This run uses the IHP SG13G2 PDK with a modified .lib file. The gates' delay, capacitance and power values were changed, so the results differ from those of the original IHP SG13G2. The other PDK files (.lef, .gds, wire RC) are unchanged.

**config.mk**
```make
export PLATFORM = ihp-sg13g2
export DESIGN_NAME = rx_lane_arbiter
export DESIGN_NICKNAME = d
export VERILOG_FILES = /design/src/rtl/rx_lane_arbiter.sv
export SDC_FILE = /design/constraint.sdc
export NUM_CORES = 1
export LEC_CHECK = 0
export ABC_AREA = 1
export BUFFER_PORTS_ARGS = -buffer_cell sg13g2_buf_2
export CORE_ASPECT_RATIO = 0.9
export CORE_MARGIN = 20
export CORE_UTILIZATION = 40
export CTS_BUF_LIST = sg13g2_buf_8
export DETAILED_ROUTE_END_ITERATION = 12
export GPL_ROUTABILITY_DRIVEN = 0
export HOLD_SLACK_MARGIN = 0.02
export LIB_FILES = /design/modified/sg13g2_stdcell_typ_1p20V_25C.lib
export PLACE_DENSITY = 0.7
export SLEW_MARGIN = 20
export SYNTH_ARGS = -nofsm -noshare
export SYNTH_HDL_FRONTEND = slang
export SYNTH_SLANG_ARGS = --single-unit
```
**constraint.sdc**
```tcl
create_clock -name aclk -period 2.98 [get_ports aclk]
set_clock_uncertainty 0.2 [all_clocks]
set_input_delay 0.596 -clock aclk [delete_from_list [all_inputs] [get_ports aclk]]
set_output_delay 0.596 -clock aclk [all_outputs]
set_load 0.02 [all_outputs]
```
**src/rtl/rx_lane_arbiter.sv**
```systemverilog
// rx_lane_arbiter: round-robin arbiter that moves packets from NUM_LANES
// serial receive lanes into a single downstream FIFO port through one
// output register (EMPTY/FULL two-state FSM, one packet per cycle sustained).
// Optional feature: define RX_ARB_PKT_COUNT_EN to add a saturating 16-bit
// pkt_count output counting output transfers.
module rx_lane_arbiter #(
    parameter int NUM_LANES     = 4,
    parameter int PACKET_LENGTH = 32
) (
    input  logic                               aclk,
    input  logic                               aresetn,
    input  logic                               enable,
    input  logic [NUM_LANES*PACKET_LENGTH-1:0] lane_data,
    input  logic [NUM_LANES-1:0]               lane_valid,
    output logic [NUM_LANES-1:0]               lane_ready,
    output logic [PACKET_LENGTH-1:0]           fifo_data,
    output logic [2:0]                         fifo_lane,
    output logic                               fifo_valid,
    input  logic                               fifo_ready,
    output logic                               busy
`ifdef RX_ARB_PKT_COUNT_EN
    ,
    output logic [15:0]                        pkt_count
`endif
);

    typedef enum logic {
        EMPTY = 1'b0,
        FULL  = 1'b1
    } state_t;

    state_t                   state;
    logic [2:0]               last_grant;
    logic [3:0]               cand;
    logic                     grant_found;
    logic [2:0]               grant_idx;
    logic [PACKET_LENGTH-1:0] sel_data;
    logic                     out_free;
    logic                     out_xfer;
    logic                     lane_xfer;

    // The output register can take a new packet when empty or draining this cycle.
    assign out_free = !fifo_valid || fifo_ready;
    assign out_xfer = fifo_valid && fifo_ready;
    assign lane_xfer = |lane_ready;

    // Busy covers a held packet and any lane still asking; forced low in reset.
    assign busy = aresetn && (fifo_valid || (|lane_valid));

    // Round-robin search starting one past the last granted lane, with wrap.
    always_comb begin
        // NOTE: every combinational output gets a default first so no path leaves it unassigned (no latch).
        grant_found = 1'b0;
        grant_idx   = '0;
        cand        = '0;
        for (int k = 1; k <= NUM_LANES; k++) begin
            cand = {1'b0, last_grant} + 4'(k);
            if (cand >= 4'(NUM_LANES)) begin
                cand = cand - 4'(NUM_LANES);
            end
            for (int i = 0; i < NUM_LANES; i++) begin
                if (!grant_found && (cand == 4'(i)) && lane_valid[i]) begin
                    grant_found = 1'b1;
                    grant_idx   = 3'(i);
                end
            end
        end
    end

    // Grant the winner only when allowed and the output register has room.
    always_comb begin
        lane_ready = '0;
        sel_data   = '0;
        for (int i = 0; i < NUM_LANES; i++) begin
            if (grant_idx == 3'(i)) begin
                sel_data = lane_data[i*PACKET_LENGTH +: PACKET_LENGTH];
                lane_ready[i] = aresetn && enable && out_free && grant_found;
            end
        end
    end

    // Output register FSM: load on lane transfer, clear on drain without reload.
    always_ff @(posedge aclk or negedge aresetn) begin
        if (!aresetn) begin
            state      <= EMPTY;
            fifo_valid <= 1'b0;
            fifo_data  <= '0;
            fifo_lane  <= '0;
            last_grant <= 3'(NUM_LANES - 1);
        end else begin
            // NOTE: state registers use non-blocking assignments so every flop samples pre-edge values.
            case (state)
                EMPTY: begin
                    if (lane_xfer) begin
                        state      <= FULL;
                        fifo_valid <= 1'b1;
                        fifo_data  <= sel_data;
                        fifo_lane  <= grant_idx;
                        last_grant <= grant_idx;
                    end
                end
                FULL: begin
                    if (lane_xfer) begin
                        fifo_valid <= 1'b1;
                        fifo_data  <= sel_data;
                        fifo_lane  <= grant_idx;
                        last_grant <= grant_idx;
                    end else if (out_xfer) begin
                        state      <= EMPTY;
                        fifo_valid <= 1'b0;
                    end
                end
                default: begin
                    state      <= EMPTY;
                    fifo_valid <= 1'b0;
                end
            endcase
        end
    end

`ifdef RX_ARB_PKT_COUNT_EN
    // Count output transfers, sticking at all-ones.
    always_ff @(posedge aclk or negedge aresetn) begin
        if (!aresetn) begin
            pkt_count <= '0;
        end else if (out_xfer && (pkt_count != 16'hFFFF)) begin
            pkt_count <= pkt_count + 16'd1;
        end
    end
`endif

endmodule

```
**ihp-sg13g2_excerpts/config.mk**
```make
# Some lines of ihp-sg13g2/config.mk
# A value set with ?= is a default, which the design's own settings replace.
export DONT_USE_CELLS += \
sg13g2_lgcp_1 \
sg13g2_sighold \
sg13g2_slgcp_1 \
sg13g2_dfrbp_2
export CORE_MARGIN ?= 17.5
export PLACE_DENSITY ?= 0.65
export MIN_ROUTING_LAYER    ?= Metal2
export MAX_ROUTING_LAYER    ?= Metal5
```
**ihp-sg13g2_excerpts/tech.lef**
```lef
# Some lines of ihp-sg13g2/lef/sg13g2_tech.lef
LAYER Metal2
  TYPE ROUTING ;
  DIRECTION VERTICAL ;
  PITCH 0.48 ;
  WIDTH 0.20 ;
END Metal2
LAYER Metal3
  TYPE ROUTING ;
  DIRECTION HORIZONTAL ;
  PITCH 0.42 ;
  WIDTH 0.20 ;
END Metal3
LAYER Metal4
  TYPE ROUTING ;
  DIRECTION VERTICAL ;
  PITCH 0.48 ;
  WIDTH 0.20 ;
END Metal4
LAYER Metal5
  TYPE ROUTING ;
  DIRECTION HORIZONTAL ;
  PITCH 0.42 ;
  WIDTH 0.20 ;
END Metal5
# Some lines of ihp-sg13g2/lef/sg13g2_stdcell.lef
SITE CoreSite
  CLASS CORE ;
  SIZE 0.48 BY 3.78 ;
END CoreSite
```
**ihp-sg13g2_excerpts/setRC.tcl**
```tcl
# Some lines of ihp-sg13g2/setRC.tcl
# Resistance in kohm and capacitance in pF, per um of wire. Final timing uses extracted values instead.
set_layer_rc -layer Metal2 -resistance 2.53519E-03 -capacitance 1.69121E-04
set_layer_rc -layer Metal3 -resistance 1.54329E-03 -capacitance 1.82832E-04
set_layer_rc -layer Metal4 -resistance 6.31424E-04 -capacitance 1.66454E-04
set_layer_rc -layer Metal5 -resistance 6.84051E-04 -capacitance 8.57431E-05
set_wire_rc -signal -resistance 2.07259E-03 -capacitance 1.73072E-04
set_wire_rc -clock -resistance 2.48603E-03 -capacitance 1.44812E-04
```
**ihp-sg13g2_excerpts/modified/cells.lib**
```liberty
/* Modified .lib (not the original IHP SG13G2 values) */
/* An excerpt, not the whole library; the values are the modified ones that the flow read. It holds,
   for a selection of cell families, the type with the most total area after synthesis of the first
   run. Some cells of the worst setup path after synthesis of the first run are included. Delay
   tables are given for some arcs of that path, cut to the rows and columns near its slews and
   loads. Where several tables fit an arc's edges, the slowest sets its delay; tables that set no
   delay on this path are left out. The other tables are samples, cut to their first index points.
   Everything else is left out. */
/* /design/modified/sg13g2_stdcell_typ_1p20V_25C.lib (modified) */
library (sg13g2_stdcell_typ_1p20V_25C) {
  delay_model : table_lookup;
  capacitive_load_unit (1,pf);
  leakage_power_unit : "1pW";
  time_unit : "1ns";
  voltage_unit : "1V";
  nom_voltage : 1.2;
  power_lut_template (POWER_7x7ds1) {
    variable_1 : input_transition_time;
    variable_2 : total_output_net_capacitance;
  }
  lu_table_template (TIMING_DELAY_7x7ds1) {
    variable_1 : input_net_transition;
    variable_2 : total_output_net_capacitance;
  }
  power_lut_template (passive_POWER_7x1ds1) {
    variable_1 : input_transition_time;
  }
  cell (sg13g2_a21oi_1) {
    area : 9.072;
    cell_leakage_power : 153.399;
    pin (Y) {
      direction : "output";
      function : "!((A1*A2)+B1)";
      timing () {
        related_pin : "B1";
        timing_sense : negative_unate;
        timing_type : combinational;
        when : "(A1 * !A2)";
        cell_rise (TIMING_DELAY_7x7ds1) {
          index_1 ("0.0966, 0.174");
          index_2 ("0.001, 0.0234");
          values ( \
            "0.0729037, 0.217381", \
            "0.0898241, 0.251657" \
          );
        }
      }
    }
    pin (A1) {
      direction : "input";
      capacitance : 0.00295364;
    }
    pin (A2) {
      direction : "input";
      capacitance : 0.0029885;
    }
    pin (B1) {
      direction : "input";
      capacitance : 0.00282072;
    }
  }
  cell (sg13g2_buf_1) {
    area : 7.2576;
    cell_leakage_power : 90.4599;
    pin (X) {
      direction : "output";
      function : "A";
      timing () {
        related_pin : "A";
        timing_sense : positive_unate;
        timing_type : combinational;
        cell_fall (TIMING_DELAY_7x7ds1) {
          index_1 ("0.0186, 0.0966");
          index_2 ("0.001, 0.0234, 0.039");
          values ( \
            "0.0442666, 0.0906284, 0.11993", \
            "0.0718043, 0.119394, 0.148751" \
          );
        }
      }
    }
    pin (A) {
      direction : "input";
      capacitance : 0.00330455;
    }
  }
  cell (sg13g2_dfrbpq_1) {
    area : 48.9888;
    cell_leakage_power : 433.939;
    pin (Q) {
      direction : "output";
      function : "IQ";
      timing () {
        related_pin : "CLK";
        timing_sense : non_unate;
        timing_type : rising_edge;
        cell_rise (TIMING_DELAY_7x7ds1) {
          index_1 ("0.0186, 0.0966");
          index_2 ("0.001, 0.0234");
          values ( \
            "0.151623, 0.214909", \
            "0.188067, 0.251911" \
          );
        }
      }
    }
    pin (CLK) {
      direction : "input";
      capacitance : 0.0034621;
      internal_power () {
        rise_power (passive_POWER_7x1ds1) {
          index_1 ("0.0186, 0.0966, 0.174");
          values ( \
            "0.0107154, 0.0103407, 0.0103663" \
          );
        }
      }
    }
    pin (D) {
      direction : "input";
      capacitance : 0.00177452;
    }
    pin (RESET_B) {
      direction : "input";
      capacitance : 0.00635832;
    }
    ff (IQ,IQN) {
      clear : "RESET_B'";
      clocked_on : "CLK";
      next_state : "D";
    }
  }
  cell (sg13g2_inv_1) {
    area : 5.4432;
    cell_leakage_power : 59.223;
    pin (Y) {
      direction : "output";
      function : "!(A)";
      timing () {
        related_pin : "A";
        timing_sense : negative_unate;
        timing_type : combinational;
        cell_rise (TIMING_DELAY_7x7ds1) {
          index_1 ("0.0186, 0.0966");
          index_2 ("0.001, 0.0234");
          values ( \
            "0.0197421, 0.081501", \
            "0.0382401, 0.122284" \
          );
        }
      }
      internal_power () {
        related_pin : "A";
        rise_power (POWER_7x7ds1) {
          index_1 ("0.0186, 0.0966, 0.174");
          index_2 ("0.001, 0.0234, 0.039");
          values ( \
            "0.00256605, 0.00329978, 0.00328969", \
            "0.00256528, 0.00289134, 0.00302089", \
            "0.00287537, 0.0027972, 0.00287547" \
          );
        }
      }
    }
    pin (A) {
      direction : "input";
      capacitance : 0.00361299;
    }
  }
  cell (sg13g2_inv_4) {
    area : 10.8864;
    pin (Y) {
      direction : "output";
      function : "!(A)";
      timing () {
        related_pin : "A";
        timing_sense : negative_unate;
        timing_type : combinational;
        cell_fall (TIMING_DELAY_7x7ds1) {
          index_1 ("0.0186, 0.0966");
          index_2 ("0.001, 0.0936");
          values ( \
            "0.015614, 0.0692297", \
            "0.0307011, 0.11297" \
          );
        }
      }
    }
    pin (A) {
      direction : "input";
      capacitance : 0.0141386;
    }
  }
  cell (sg13g2_nand2_1) {
    area : 7.2576;
    pin (Y) {
      direction : "output";
      function : "!(A*B)";
      timing () {
        related_pin : "A";
        timing_sense : negative_unate;
        timing_type : combinational;
        cell_rise (TIMING_DELAY_7x7ds1) {
          index_1 ("0.0186, 0.0966, 0.174");
          index_2 ("0.001, 0.0234");
          values ( \
            "0.0254442, 0.0972835", \
            "0.0489503, 0.145055", \
            "0.0606808, 0.182905" \
          );
        }
      }
    }
    pin (A) {
      direction : "input";
      capacitance : 0.00279935;
    }
    pin (B) {
      direction : "input";
      capacitance : 0.00288878;
    }
  }
  cell (sg13g2_nand3_1) {
    area : 9.072;
    pin (Y) {
      direction : "output";
      function : "!(A*B*C)";
      timing () {
        related_pin : "B";
        timing_sense : negative_unate;
        timing_type : combinational;
        cell_fall (TIMING_DELAY_7x7ds1) {
          index_1 ("0.0186, 0.0966");
          index_2 ("0.001, 0.0234");
          values ( \
            "0.0597126, 0.21128", \
            "0.088817, 0.249833" \
          );
        }
      }
    }
    pin (A) {
      direction : "input";
      capacitance : 0.00279338;
    }
    pin (B) {
      direction : "input";
      capacitance : 0.00291921;
    }
    pin (C) {
      direction : "input";
      capacitance : 0.00288979;
    }
  }
  cell (sg13g2_nand4_1) {
    area : 10.8864;
    cell_leakage_power : 130.948;
    pin (Y) {
      direction : "output";
      function : "!(A*B*C*D)";
      internal_power () {
        related_pin : "D";
        rise_power (POWER_7x7ds1) {
          index_1 ("0.0186, 0.0966, 0.174");
          index_2 ("0.001, 0.0234, 0.039");
          values ( \
            "0.00268987, 0.00264667, 0.00264358", \
            "0.00245684, 0.00255079, 0.00249201", \
            "0.00248292, 0.00248664, 0.00251581" \
          );
        }
      }
    }
    pin (A) {
      direction : "input";
      capacitance : 0.0027849;
    }
    pin (B) {
      direction : "input";
      capacitance : 0.00292003;
    }
    pin (C) {
      direction : "input";
      capacitance : 0.0029382;
    }
    pin (D) {
      direction : "input";
      capacitance : 0.00290936;
    }
  }
  cell (sg13g2_nor2_1) {
    area : 7.2576;
    cell_leakage_power : 97.0205;
    pin (Y) {
      direction : "output";
      function : "!(A+B)";
    }
    pin (A) {
      direction : "input";
      capacitance : 0.0035576;
    }
    pin (B) {
      direction : "input";
      capacitance : 0.0034153;
    }
  }
  cell (sg13g2_nor3_1) {
    area : 9.072;
    pin (Y) {
      direction : "output";
      function : "!(A+B+C)";
      timing () {
        related_pin : "A";
        timing_sense : negative_unate;
        timing_type : combinational;
        cell_rise (TIMING_DELAY_7x7ds1) {
          index_1 ("0.0186, 0.0966");
          index_2 ("0.001, 0.0234, 0.039");
          values ( \
            "0.120524, 0.432695, 0.647063", \
            "0.160674, 0.475685, 0.690725" \
          );
        }
      }
    }
    pin (A) {
      direction : "input";
      capacitance : 0.00352285;
    }
    pin (B) {
      direction : "input";
      capacitance : 0.00353604;
    }
    pin (C) {
      direction : "input";
      capacitance : 0.00339155;
    }
  }
  cell (sg13g2_o21ai_1) {
    area : 9.072;
    cell_leakage_power : 105.111;
    pin (Y) {
      direction : "output";
      function : "!((A1+A2)*B1)";
      timing () {
        related_pin : "A1";
        timing_sense : negative_unate;
        timing_type : combinational;
        cell_rise (TIMING_DELAY_7x7ds1) {
          index_1 ("0.0186, 0.0966, 0.174");
          index_2 ("0.001, 0.0234");
          values ( \
            "0.100931, 0.337677", \
            "0.143976, 0.386608", \
            "0.171965, 0.428485" \
          );
        }
      }
    }
    pin (A1) {
      direction : "input";
      capacitance : 0.00492246;
    }
    pin (A2) {
      direction : "input";
      capacitance : 0.00487728;
    }
    pin (B1) {
      direction : "input";
      capacitance : 0.00468606;
    }
  }
  cell (sg13g2_tielo) {
    area : 7.2576;
    cell_leakage_power : 56.1126;
    pin (L_LO) {
      direction : "output";
      function : "0";
    }
  }
}
```
# results with the modified .lib
======== Cells and area after synthesis of the first run, for the excerpt's cell types ========
instances and area
  cell             count  area (um2)
  dfrbpq_1         38     1861.6
  nand4_1          67     729.4
  nand3_1          76     689.5
  inv_1            86     468.1
  nand2_1          62     450.0
  a21oi_1          38     344.7
  nor2_1           33     239.5
  buf_1            22     159.7
  inv_4            3      32.7
  nor3_1           2      18.1
  o21ai_1          1      9.1
  tielo            1      7.3
  other types (9)  60     667.7
  total            489    5677.3

======== Worst setup path after synthesis of the first run, arc by arc ========
OpenSTA, ideal clock, no wires.
launch
  path type ............................... input to output
  arrival at the input port ............... 0.5960 ns
arc by arc
  cell     timing arc  edges         input slew (ns)  load capacitance (pF)  cell delay (ns)
  nand3_1  C to Y      fall to rise  0.0000           0.0089                 0.0512
  nand3_1  B to Y      rise to fall  0.0671           0.0069                 0.1191
  inv_1    A to Y      fall to rise  0.0956           0.0028                 0.0448
  nand4_1  A to Y      rise to fall  0.0343           0.0063                 0.1177
  a21oi_1  B1 to Y     fall to rise  0.1208           0.0057                 0.1093
  nand4_1  A to Y      rise to fall  0.0907           0.0028                 0.1074
  nand2_1  A to Y      fall to rise  0.0888           0.0039                 0.0587
  buf_2    A to X      rise to rise  0.0453           0.0335                 0.0999
  inv_4    A to Y      rise to fall  0.0660           0.0234                 0.0420
  buf_1    A to X      fall to fall  0.0305           0.0284                 0.1043
  nor3_1   A to Y      fall to rise  0.0795           0.0200                 0.4186
at the end point
  data arrival time ....................... 1.8689 ns
  required time ........................... 2.1840 ns
  path slack .............................. 0.3151 ns

# results with the modified .lib
==> results of run 1 <==
report_power, final:
part	internal [mW]	total [mW]	switching, mW
Sequential	0.987	1.09	0.107
Clock	0.234	0.396	0.162
Combinational	0.732	2.05	1.31
Total	1.95	3.54	1.58
timing repair:
item                                   in CTS  in global routing
gates resized for setup                     0                  1
endpoints found under the hold margin       0                  0
setup endpoints to repair                   0                  4
stage by stage:
stage	hold slack [ns]	total power [mW]	instances	utilization [%]
final	0.110	3.54	698	55.2
after global routing	0.127	3.82	698	55.2
after CTS	0.115	3.55	698	55.1
after detailed placement	0.107	3.15	687	53.5
after global placement	0.0945	3.09	687	53.5
after floorplan	0.0862	2.52	489	-
state kept, by name, indices dropped and copies added (netlist names):
signal,cells
fifo_data,32
last_grant,2
state,1
fifo_lane,2
fifo_valid,1
worst max-delay path: stages:
cell             delay [ns]
sg13g2_buf_2           0.06
sg13g2_nand3_1         0.15
sg13g2_nand3_1         0.11
sg13g2_nor2_1          0.09
sg13g2_nand2b_1        0.06
sg13g2_nand2b_1        0.07
sg13g2_a21oi_1         0.08
sg13g2_nand2_1         0.08
sg13g2_a21oi_1         0.15
sg13g2_nand2_2         0.17
sg13g2_nor3_1          0.25
sg13g2_buf_2           0.14
cell usage after synthesis, drive strengths merged:
cell type	instances
nor2	33
buf	40
dfrbpq	38
nand4	67
nor3	2
nand2b	5
a21o	3
a21oi	40
nand3	76
nand2	91
inv	91
tielo	1
o21ai	1
nand3b	1
area by class of cell:
cell class	count	area, µm²	share of cell area (%)
multi-input cells	319	2920	38.6
repair buffers	238	2040	27.0
flip-flops and latches	38	1860	24.6
inverters	91	515	6.80
clock buffers	9	212	2.80
clock inverters	2	10.9	0.144
tie cells	1	7.26	0.0958
metal layers:
metal	up-vias	wire (µm)	track usage [%]	part of all wire, %
Metal1	2056	-	-	-
Metal2	1691	8330	21.2	48
Metal3	124	8590	16.2	49
Metal4	0	592	0.105	3.4
Metal5	-	0	0	0
final timing paths:
check / cells past startpoint / start / end
worst min register to register: 1 / fifo_lane[1]$_DFFE_PN0P_ / fifo_lane[1]$_DFFE_PN0P_
worst max-delay path: 12 / lane_valid[3] / lane_ready[0]
worst min-delay path: 1 / fifo_lane[1]$_DFFE_PN0P_ / fifo_lane[1]$_DFFE_PN0P_
max in group asynchronous: 4 / aresetn / fifo_data[15]$_DFFE_PN0P_
worst max register to register: 18 / last_grant[1]$_DFFE_PN1P_ / fifo_data[18]$_DFFE_PN0P_
min in group asynchronous: 2 / aresetn / fifo_data[27]$_DFFE_PN0P_
logic make-up after synthesis:
| logic type | share of synthesized area, % |
|---|---|
| flops | 32.8 |
| compound gates | 7.41 |
| buf+inv | 15.6 |
| other cells | 0.128 |
| simple gates | 44.0 |
==> run_summary.xml, run 1 <==
<?xml version="1.0" encoding="UTF-8"?>
<metrics>
  <group name="logic_synthesis">
    <metric name="post_syn_area" unit="mm²">0.00568</metric>
    <metric name="synth_largest_area_cell" unit="">sg13g2_dfrbpq_1</metric>
    <metric name="synthTopCellsByArea" unit="">sg13g2_dfrbpq_1 (33%), sg13g2_nand4_1 (13%), sg13g2_nand3_1 (12%)</metric>
    <metric name="number_of_distinct_standard_cells_referenced_by_the_synthesized_netlist" unit="">21</metric>
    <metric name="synth_top_area_share" unit="%">32.8</metric>
    <metric name="synth.yosys.seq_area_share" unit="%">32.8</metric>
    <metric name="synth_cells" unit="">489</metric>
    <metric name="post_synth.cell_area_avg" unit="µm²">11.6</metric>
    <metric name="ys_seq_elements" unit="">38</metric>
    <metric name="synthesis.nets" unit="">625</metric>
    <metric name="yosys_warnings" unit="">1</metric>
  </group>
  <group name="clocking">
    <metric name="cts_tree" unit="">built</metric>
    <metric name="ctsHtreeMaxLevel" unit="">3</metric>
    <metric name="cts.clk_slew.worst_paths" unit="ns">0.02</metric>
    <metric name="max-clock-path-buffers" unit="">2</metric>
    <metric name="cts_root_cell" unit="">sg13g2_buf_8</metric>
    <metric name="cts.hold.buffers_added" unit="">0</metric>
    <metric name="insertion_delay" unit="ns">0.16</metric>
    <metric name="cts_made_buffers" unit="">9</metric>
    <metric name="post_cts_setup_bufs" unit="">0</metric>
    <metric name="sinks_on_the_clock_net" unit="">38</metric>
  </group>
  <group name="global_route">
    <metric name="wire_length_of_the_first_global_routing_pass" unit="mm">26.8</metric>
    <metric name="antenna_found_initial" unit="">0</metric>
    <metric name="largest_net_degree_at_the_start_of_global_routing" unit="">9</metric>
    <metric name="grt_remaining_overflow" unit="">0</metric>
    <metric name="grt_use_total" unit="%">9.29</metric>
    <metric name="grt_pass1_vias" unit="">4053</metric>
  </group>
  <group name="setup_path">
    <metric name="worst_path_fanout_max" unit="">6</metric>
    <metric name="rrSetupSlack" unit="ns">0.52</metric>
    <metric name="arrival" unit="ns">2.00</metric>
    <metric name="critical_path_required" unit="ns">2.18</metric>
    <metric name="critPathKind" unit="">in2out</metric>
    <metric name="timing.critical_path.to_type" unit="">primary output</metric>
    <metric name="element_type_at_the_critical_path_start" unit="">input port</metric>
  </group>
  <group name="worst_hold_path">
    <metric name="hold_path.class" unit="">reg2reg</metric>
  </group>
  <group name="finish">
    <metric name="final_nets" unit="">834</metric>
    <metric name="finish.instance_area" unit="mm²">0.00758</metric>
    <metric name="fillers" unit="">873</metric>
    <metric name="diode_insertion_count_for_antenna_repair" unit="">0</metric>
    <metric name="final_common_cell" unit="">sg13g2_buf_2</metric>
    <metric name="syn2layout_area_growth" unit="%">33.5</metric>
    <metric name="drive_gt1_share" unit="%">31.7</metric>
    <metric name="layout.cells.most_common_list" unit="">sg13g2_buf_2 (175), sg13g2_inv_1 (88), sg13g2_nand3_1 (76), sg13g2_nand4_1 (67), sg13g2_buf_1 (63)</metric>
  </group>
  <group name="outcome">
    <metric name="outcome" unit="">finished clean</metric>
  </group>
  <group name="job">
    <metric name="max_cap_violations" unit="">0</metric>
  </group>
  <group name="timing">
    <metric name="timing.fmax" unit="MHz">358</metric>
    <metric name="postLayoutSetupSlackWorst" unit="ns">0.186</metric>
    <metric name="final.min_clock_period" unit="ns">2.79</metric>
    <metric name="rsz0062_at_grt" unit="">false</metric>
    <metric name="timing.slew.headroom" unit="%">91.6</metric>
    <metric name="tns" unit="ns">0</metric>
    <metric name="timing.final.crit_share" unit="%">93.8</metric>
    <metric name="finalHoldViolCount" unit="">0</metric>
    <metric name="max_fanout_violation_count" unit="">0</metric>
    <metric name="max_slew.worst_pin.slew" unit="ns">0.212</metric>
    <metric name="slew_violations" unit="">0</metric>
    <metric name="setup_viol" unit="">0</metric>
  </group>
  <group name="floorplan">
    <metric name="num_tap_cells" unit="">0</metric>
    <metric name="placement_rows" unit="">29</metric>
    <metric name="die_h" unit="µm">153</metric>
    <metric name="top_level_ports" unit="">177</metric>
    <metric name="effective_utilization_at_floorplan" unit="%">41.3</metric>
    <metric name="die-area" unit="mm²">0.0253</metric>
    <metric name="die_width" unit="µm">166</metric>
    <metric name="core_area" unit="mm²">0.0137</metric>
  </group>
  <group name="power_and_ir_drop">
    <metric name="max-vdd-ir-drop" unit="mV">9.48</metric>
    <metric name="pwr_density_cell" unit="mW/mm²">467</metric>
    <metric name="power_leakage" unit="nW">402</metric>
  </group>
  <group name="placed_design">
    <metric name="port_buffers" unit="">175</metric>
    <metric name="pre_cts_slack" unit="ns">0.143</metric>
    <metric name="placed_cell_area" unit="mm²">0.00735</metric>
    <metric name="detailedPlacementHpwl" unit="mm">15.1</metric>
  </group>
  <group name="drt">
    <metric name="drtPass1Iterations" unit="">4</metric>
    <metric name="route.antenna.remaining_nets" unit="">0</metric>
    <metric name="drt-wirelength-per-cell" unit="µm">25.1</metric>
    <metric name="viasPerCell" unit="">5.55</metric>
    <metric name="postRouteWirelength" unit="mm">17.5</metric>
    <metric name="detailroute.via_count" unit="">3871</metric>
    <metric name="detail_route.iter0.violations" unit="">207</metric>
    <metric name="drc_errors" unit="">0</metric>
  </group>
</metrics>
No activity file was read; power rests on OpenSTA's default activity.
==> run 2: changes to the inputs <==
--- a/config.mk
+++ b/config.mk
@@ -10,7 +10,6 @@
 export CORE_ASPECT_RATIO = 0.9
 export CORE_MARGIN = 20
 export CORE_UTILIZATION = 40
-export CTS_BUF_LIST = sg13g2_buf_8
 export DETAILED_ROUTE_END_ITERATION = 12
 export GPL_ROUTABILITY_DRIVEN = 0
 export HOLD_SLACK_MARGIN = 0.02
# results with the modified .lib
==> run 2 against run 1 <==
Via count is 0.41% lower. Largest cell class unchanged. Sequential cell count stayed put. Count of clock-buffer cells in the layout stayed put. Power is 4.1% lower. Combinational power hardly changed. Hold slack better by 0.0040 ns. Critical path depth stayed put.
==> run_summary.xml, run 2 (synthesis gave the netlist of run 1 again) <==
<?xml version="1.0" encoding="UTF-8"?>
<metrics>
  <group name="outcome">
    <metric name="outcome" unit="">finished clean</metric>
  </group>
  <group name="clocking">
    <metric name="cts_made_buffers" unit="">9</metric>
    <metric name="sinks_on_the_clock_net" unit="">38</metric>
    <metric name="cts_root_cell" unit="">sg13g2_buf_4</metric>
    <metric name="ctsHtreeMaxLevel" unit="">3</metric>
    <metric name="post_cts_setup_bufs" unit="">0</metric>
    <metric name="cts_tree" unit="">built</metric>
    <metric name="insertion_delay" unit="ns">0.20</metric>
    <metric name="cts.clk_slew.worst_paths" unit="ns">0.04</metric>
    <metric name="max-clock-path-buffers" unit="">2</metric>
  </group>
  <group name="finish">
    <metric name="final_nets" unit="">834</metric>
    <metric name="multiInputGateArea" unit="mm²">0.00292</metric>
    <metric name="final_common_cell" unit="">sg13g2_buf_2</metric>
    <metric name="largest_reg_flops" unit="">32</metric>
    <metric name="diode_insertion_count_for_antenna_repair" unit="">0</metric>
    <metric name="regArea" unit="mm²">0.00186</metric>
    <metric name="final-instance-count-excl-fill" unit="">698</metric>
    <metric name="syn2layout_area_growth" unit="%">32.0</metric>
    <metric name="drive_gt1_share" unit="%">31.7</metric>
    <metric name="fillers" unit="">882</metric>
    <metric name="final_util" unit="%">54.6</metric>
    <metric name="registers.top_by_ff_count" unit="">fifo_data</metric>
    <metric name="largest_registers" unit="">fifo_data (32), fifo_lane (2), last_grant (2)</metric>
    <metric name="layout.cells.most_common_list" unit="">sg13g2_buf_2 (175), sg13g2_inv_1 (88), sg13g2_nand3_1 (76), sg13g2_nand4_1 (67), sg13g2_buf_1 (63)</metric>
  </group>
  <group name="setup_path">
    <metric name="element_type_at_the_critical_path_start" unit="">input port</metric>
    <metric name="critPathMaxStageDelay" unit="ns">0.26</metric>
    <metric name="crit_chain" unit="">buf_2 &gt; nand3_1 &gt; nand3_1 &gt; nor2_1 &gt; nand2b_1 &gt; nand2b_1 &gt; a21oi_1 &gt; nand2_1 &gt; a21oi_1 &gt; nand2_2 &gt; nor3_1 &gt; buf_2</metric>
    <metric name="critPathKind" unit="">in2out</metric>
    <metric name="crit_path_top_delay_cell" unit="">sg13g2_nor3_1</metric>
    <metric name="arrival" unit="ns">2.00</metric>
    <metric name="worst_path_buf_inv" unit="">2</metric>
    <metric name="worst_path_fanout_max" unit="">6</metric>
    <metric name="timing.critical_path.max_delay_family" unit="">simple AND/OR/NAND/NOR gates</metric>
    <metric name="timing.critical_path.to_type" unit="">primary output</metric>
    <metric name="critical_path_required" unit="ns">2.18</metric>
  </group>
  <group name="timing">
    <metric name="finalHoldViolCount" unit="">0</metric>
    <metric name="timing.slew.headroom" unit="%">91.4</metric>
    <metric name="max_fanout_violation_count" unit="">0</metric>
    <metric name="final.min_clock_period" unit="ns">2.79</metric>
    <metric name="postLayoutSetupSlackWorst" unit="ns">0.188</metric>
    <metric name="timing.final.crit_share" unit="%">93.7</metric>
    <metric name="tns" unit="ns">0</metric>
    <metric name="max_slew.worst_pin.slew" unit="ns">0.216</metric>
    <metric name="rsz0062_at_grt" unit="">false</metric>
    <metric name="timing.fmax" unit="MHz">358</metric>
    <metric name="slew_violations" unit="">0</metric>
    <metric name="setup_viol" unit="">0</metric>
  </group>
  <group name="global_route">
    <metric name="grt_use_total" unit="%">9.28</metric>
    <metric name="wire_length_of_the_first_global_routing_pass" unit="mm">26.9</metric>
    <metric name="antenna_found_initial" unit="">0</metric>
    <metric name="grt_pass1_vias" unit="">4069</metric>
    <metric name="grt_remaining_overflow" unit="">0</metric>
    <metric name="largest_net_degree_at_the_start_of_global_routing" unit="">9</metric>
  </group>
  <group name="floorplan">
    <metric name="die-area" unit="mm²">0.0253</metric>
    <metric name="placement_rows" unit="">29</metric>
    <metric name="core_area" unit="mm²">0.0137</metric>
    <metric name="num_tap_cells" unit="">0</metric>
    <metric name="die_width" unit="µm">166</metric>
    <metric name="die_h" unit="µm">153</metric>
    <metric name="effective_utilization_at_floorplan" unit="%">41.3</metric>
    <metric name="top_level_ports" unit="">177</metric>
  </group>
  <group name="job">
    <metric name="max_cap_violations" unit="">0</metric>
  </group>
  <group name="power_and_ir_drop">
    <metric name="cell_internal_pwr" unit="mW">1.84</metric>
    <metric name="power_switching_share" unit="%">45.9</metric>
    <metric name="power.sequential.fraction" unit="%">32.2</metric>
    <metric name="power.switching" unit="mW">1.56</metric>
    <metric name="pwr_density_cell" unit="mW/mm²">452</metric>
    <metric name="power.total" unit="mW">3.39</metric>
    <metric name="power_leakage" unit="nW">404</metric>
    <metric name="power.share.combinational" unit="%">60.3</metric>
    <metric name="clock_power_share" unit="%">7.5</metric>
    <metric name="max-vdd-ir-drop" unit="mV">7.87</metric>
  </group>
  <group name="drt">
    <metric name="wl_metal2" unit="mm">8.32</metric>
    <metric name="metal4WireLength" unit="µm">692</metric>
    <metric name="drtPass1Iterations" unit="">4</metric>
    <metric name="drc_errors" unit="">0</metric>
    <metric name="routed-wl-metal3" unit="mm">8.48</metric>
    <metric name="detailroute.via_count" unit="">3855</metric>
    <metric name="detail_route.iter0.violations" unit="">226</metric>
    <metric name="postRouteWirelength" unit="mm">17.5</metric>
    <metric name="route.antenna.remaining_nets" unit="">0</metric>
    <metric name="viasPerCell" unit="">5.52</metric>
    <metric name="drt-wirelength-per-cell" unit="µm">25.1</metric>
    <metric name="routed.top_layer" unit="">Metal5</metric>
  </group>
  <group name="worst_hold_path">
    <metric name="hold_path.class" unit="">reg2reg</metric>
  </group>
  <group name="placed_design">
    <metric name="port_buffers" unit="">175</metric>
    <metric name="detailedPlacementHpwl" unit="mm">15.1</metric>
    <metric name="pre_cts_slack" unit="ns">0.143</metric>
    <metric name="place_inst" unit="">687</metric>
  </group>
</metrics>
## run 2: changes by cell type in the layout (fill, tap and decap cells not counted)
cell / before / now
sg13g2_buf_4: 0 / 9
sg13g2_buf_8: 9 / 0
## run 2: repair_timing
action,in CTS,in global routing
resized for setup,0,1
endpoints found under the setup margin,0,4
endpoints found under the hold margin,0,0
hold buffers,0,0
## run 2: final cells by class
type | count | share of cell area, %
Multi-Input combinational cell | 319 | 39.0
Timing Repair Buffer | 238 | 27.3
Sequential cell | 38 | 24.8
Inverter | 91 | 6.87
Clock buffer | 9 | 1.74
Clock inverter | 2 | 0.145
Tie cell | 1 | 0.0968
## run 2: per-layer routing
layer   vias to the layer above  global-route usage [%]
Metal1                     2056                       -
Metal2                     1669                    21.0
Metal3                      127                    16.2
Metal4                        3                   0.263
Metal5                        -                       0
## run 2: power groups by stage
| stage | Clock (mW) | Combinational (mW) | Sequential, mW |
|---|---|---|---|
| floorplan | 0 | 1.32 | 1.20 |
| global placement | 0 | 1.99 | 1.09 |
| detailed placement | 0 | 2.05 | 1.10 |
| CTS | 0.259 | 2.05 | 1.09 |
| global route | 0.277 | 2.28 | 1.11 |
| finish | 0.254 | 2.05 | 1.09 |
## run 2: metrics by stage
stage	cell area (µm²)	hold WS (ns)
2_1_floorplan	5680	0.0862
3_3_place_gp	7350	0.0945
3_5_place_dp	7350	0.107
4_1_cts	7490	0.119
5_1_grt	7500	0.131
6_report	7500	0.114
## run 2: path summary, 6_finish.rpt
check	from	cells after the start	endpoint	slack, ns
hold / removal	fifo_lane[1]$_DFFE_PN0P_	1	fifo_lane[1]$_DFFE_PN0P_	0.11
max in group asynchronous	aresetn	4	fifo_data[16]$_DFFE_PN0P_	1.55
min in group asynchronous	aresetn	2	fifo_data[27]$_DFFE_PN0P_	0.59
setup / recovery	lane_valid[3]	12	lane_ready[0]	0.19
hold reg to reg	fifo_lane[1]$_DFFE_PN0P_	1	fifo_lane[1]$_DFFE_PN0P_	0.11
setup reg to reg	last_grant[1]$_DFFE_PN1P_	18	fifo_data[18]$_DFFE_PN0P_	0.52
==> run 3: changes to the inputs <==
--- a/config.mk
+++ b/config.mk
@@ -7,7 +7,7 @@
 export LEC_CHECK = 0
 export ABC_AREA = 1
 export BUFFER_PORTS_ARGS = -buffer_cell sg13g2_buf_2
-export CORE_ASPECT_RATIO = 0.9
+export CORE_ASPECT_RATIO = 1.25
 export CORE_MARGIN = 20
 export CORE_UTILIZATION = 40
 export DETAILED_ROUTE_END_ITERATION = 12
# results with the modified .lib
==> run 3 against run 2 <==
Non-clock buffer count grew 1. Critical path depth grew 1. Highest routed layer is now Metal4. Via count shrank 0.49%. Sequential cell count is the same. Cell area grew 0.34%. Maximum frequency shrank 2.7%. Global-route usage shrank 0.084 points. Clock power grew 2%. Sequential power is essentially flat. Die area grew 0.18%. Critical endpoint is now lane_ready[1]. Register-to-register slack lost 0.05 ns. Largest power group unchanged.
==> run_summary.xml, run 3 (synthesis gave the netlist of run 1 again) <==
<?xml version="1.0" encoding="UTF-8"?>
<metrics>
  <group name="setup_path">
    <metric name="element_type_at_the_critical_path_start" unit="">input port</metric>
    <metric name="worst_path_fanout_max" unit="">6</metric>
    <metric name="timing.critical_path.max_delay_family" unit="">simple AND/OR/NAND/NOR gates</metric>
    <metric name="timing.critical_path.to_type" unit="">primary output</metric>
    <metric name="worst_path_buf_inv" unit="">3</metric>
    <metric name="critPathMaxStageDelay" unit="ns">0.19</metric>
    <metric name="crit_chain" unit="">buf_2 &gt; nand3_1 &gt; nand3_1 &gt; nor2_1 &gt; nand2b_1 &gt; nand2b_1 &gt; a21oi_1 &gt; nand2_1 &gt; a21oi_1 &gt; nand2_2 &gt; buf_1 &gt; nor3_1 &gt; buf_2</metric>
    <metric name="crit_path_top_delay_cell" unit="">sg13g2_nor3_1</metric>
    <metric name="arrival" unit="ns">2.07</metric>
    <metric name="critPathKind" unit="">in2out</metric>
    <metric name="critical_path_required" unit="ns">2.18</metric>
  </group>
  <group name="finish">
    <metric name="syn2layout_area_growth" unit="%">32.5</metric>
    <metric name="largest_registers" unit="">fifo_data (32), fifo_lane (2), last_grant (2)</metric>
    <metric name="registers.top_by_ff_count" unit="">fifo_data</metric>
    <metric name="regArea" unit="mm²">0.00186</metric>
    <metric name="final_nets" unit="">835</metric>
    <metric name="largest_reg_flops" unit="">32</metric>
    <metric name="multiInputGateArea" unit="mm²">0.00294</metric>
    <metric name="diode_insertion_count_for_antenna_repair" unit="">0</metric>
    <metric name="final_common_cell" unit="">sg13g2_buf_2</metric>
    <metric name="fillers" unit="">852</metric>
    <metric name="layout.cells.most_common_list" unit="">sg13g2_buf_2 (178), sg13g2_inv_1 (87), sg13g2_nand3_1 (76), sg13g2_nand4_1 (67)</metric>
    <metric name="final-instance-count-excl-fill" unit="">699</metric>
    <metric name="drive_gt1_share" unit="%">32.5</metric>
  </group>
  <group name="timing">
    <metric name="final.min_clock_period" unit="ns">2.87</metric>
    <metric name="timing.slew.headroom" unit="%">91.2</metric>
    <metric name="timing.fmax" unit="MHz">348</metric>
    <metric name="max_fanout_violation_count" unit="">0</metric>
    <metric name="setup_viol" unit="">0</metric>
    <metric name="timing.final.crit_share" unit="%">96.3</metric>
    <metric name="finalHoldViolCount" unit="">0</metric>
    <metric name="postLayoutSetupSlackWorst" unit="ns">0.110</metric>
    <metric name="slew_violations" unit="">0</metric>
    <metric name="max_slew.worst_pin.slew" unit="ns">0.222</metric>
  </group>
  <group name="drt">
    <metric name="drc_errors" unit="">0</metric>
    <metric name="detailroute.via_count" unit="">3836</metric>
    <metric name="drt-wirelength-per-cell" unit="µm">25.0</metric>
    <metric name="route.antenna.remaining_nets" unit="">0</metric>
    <metric name="viasPerCell" unit="">5.49</metric>
    <metric name="detail_route.iter0.violations" unit="">224</metric>
    <metric name="postRouteWirelength" unit="mm">17.5</metric>
    <metric name="drtPass1Iterations" unit="">4</metric>
  </group>
  <group name="floorplan">
    <metric name="top_level_ports" unit="">177</metric>
    <metric name="effective_utilization_at_floorplan" unit="%">41.6</metric>
    <metric name="die_width" unit="µm">147</metric>
    <metric name="die_h" unit="µm">173</metric>
    <metric name="placement_rows" unit="">34</metric>
    <metric name="die-area" unit="mm²">0.0254</metric>
    <metric name="num_tap_cells" unit="">0</metric>
    <metric name="core_area" unit="mm²">0.0136</metric>
  </group>
  <group name="outcome">
    <metric name="outcome" unit="">finished clean</metric>
  </group>
  <group name="power_and_ir_drop">
    <metric name="max-vdd-ir-drop" unit="mV">7.79</metric>
    <metric name="power_leakage" unit="nW">402</metric>
    <metric name="pwr_density_cell" unit="mW/mm²">452</metric>
  </group>
  <group name="clocking">
    <metric name="insertion_delay" unit="ns">0.20</metric>
    <metric name="cts.hold.buffers_added" unit="">0</metric>
    <metric name="cts_tree" unit="">built</metric>
    <metric name="ctsHtreeMaxLevel" unit="">3</metric>
    <metric name="cts_root_cell" unit="">sg13g2_buf_4</metric>
    <metric name="sinks_on_the_clock_net" unit="">38</metric>
    <metric name="max-clock-path-buffers" unit="">2</metric>
    <metric name="cts_made_buffers" unit="">9</metric>
    <metric name="cts.clk_slew.worst_paths" unit="ns">0.04</metric>
  </group>
  <group name="global_route">
    <metric name="largest_net_degree_at_the_start_of_global_routing" unit="">9</metric>
    <metric name="grt_pass1_vias" unit="">3818</metric>
    <metric name="antenna_found_initial" unit="">0</metric>
    <metric name="grt_use_total" unit="%">9.19</metric>
    <metric name="grt_remaining_overflow" unit="">0</metric>
    <metric name="wire_length_of_the_first_global_routing_pass" unit="mm">26.2</metric>
  </group>
  <group name="worst_hold_path">
    <metric name="hold_path.class" unit="">reg2reg</metric>
  </group>
  <group name="placed_design">
    <metric name="port_buffers" unit="">175</metric>
    <metric name="pre_cts_slack" unit="ns">0.102</metric>
    <metric name="place_inst" unit="">683</metric>
    <metric name="detailedPlacementHpwl" unit="mm">14.9</metric>
  </group>
  <group name="job">
    <metric name="max_cap_violations" unit="">0</metric>
  </group>
</metrics>
[run 3: stage by stage]
| step | TNS (ns) | hold slack, ns | util (%) | total power [mW] | instance area, µm² |
|---|---|---|---|---|---|
| after global placement | 0 | 0.0949 | 53.7 | 3.06 | 7320 |
| after CTS | 0 | 0.112 | 54.8 | 3.37 | 7470 |
| final | 0 | 0.108 | 55.2 | 3.40 | 7520 |
| after global routing | -0.0867 | 0.121 | 55.2 | 3.67 | 7520 |
| after detailed placement | 0 | 0.103 | 53.7 | 3.10 | 7320 |
| after floorplan | 0 | 0.0862 | - | 2.52 | 5680 |
[run 3: area by class of cell]
cell class / instances / area share, %
Clock buffer: 9 / 1.74
Clock inverter: 2 / 0.145
Inverter: 91 / 6.88
Multi-Input combinational cell: 319 / 39.0
Sequential cell: 38 / 24.8
Tie cell: 1 / 0.0965
Timing Repair Buffer: 239 / 27.4
[run 3: power breakdown]
part	switching [mW]	internal [mW]	total [mW]
registers	0.104	0.984	1.09
clock network	0.140	0.119	0.259
logic	1.31	0.744	2.05
[run 3: repair_timing]
item	in CTS	in global routing
setup buffers	0	5
hold endpoints to repair	0	0
setup endpoints to repair	0	4
resized for setup	0	5
[run 3: final timing paths]
| kind | depth (start not counted) | startpoint | end | slack [ns] |
|---|---|---|---|---|
| min reg2reg | 1 | state$_DFF_PN0_ | state$_DFF_PN0_ | 0.11 |
| min | 1 | state$_DFF_PN0_ | state$_DFF_PN0_ | 0.11 |
| max reg2reg | 19 | last_grant[1]$_DFFE_PN1P_ | fifo_data[13]$_DFFE_PN0P_ | 0.47 |
| max | 13 | lane_valid[1] | lane_ready[1] | 0.11 |
| min in group asynchronous | 1 | aresetn | fifo_data[4]$_DFFE_PN0P_ | 0.43 |
| max in group asynchronous | 3 | aresetn | fifo_data[1]$_DFFE_PN0P_ | 1.63 |
[run 3: routing by layer]
layer	GRT usage [%]	vias to the layer above	wire, µm
Metal4	0.179	0	617
Metal1	-	2058	-
Metal3	13.2	92	7090
Metal2	24.7	1686	9800
Metal5	0	-	0
[run 3: worst reg2reg max path, delay by kind of cell (launching register included)]
family / cells / stage delay (ns)
buf+inv: 9 / 0.82
compound gates: 1 / 0.07
flops: 1 / 0.26
simple gates: 9 / 1.03
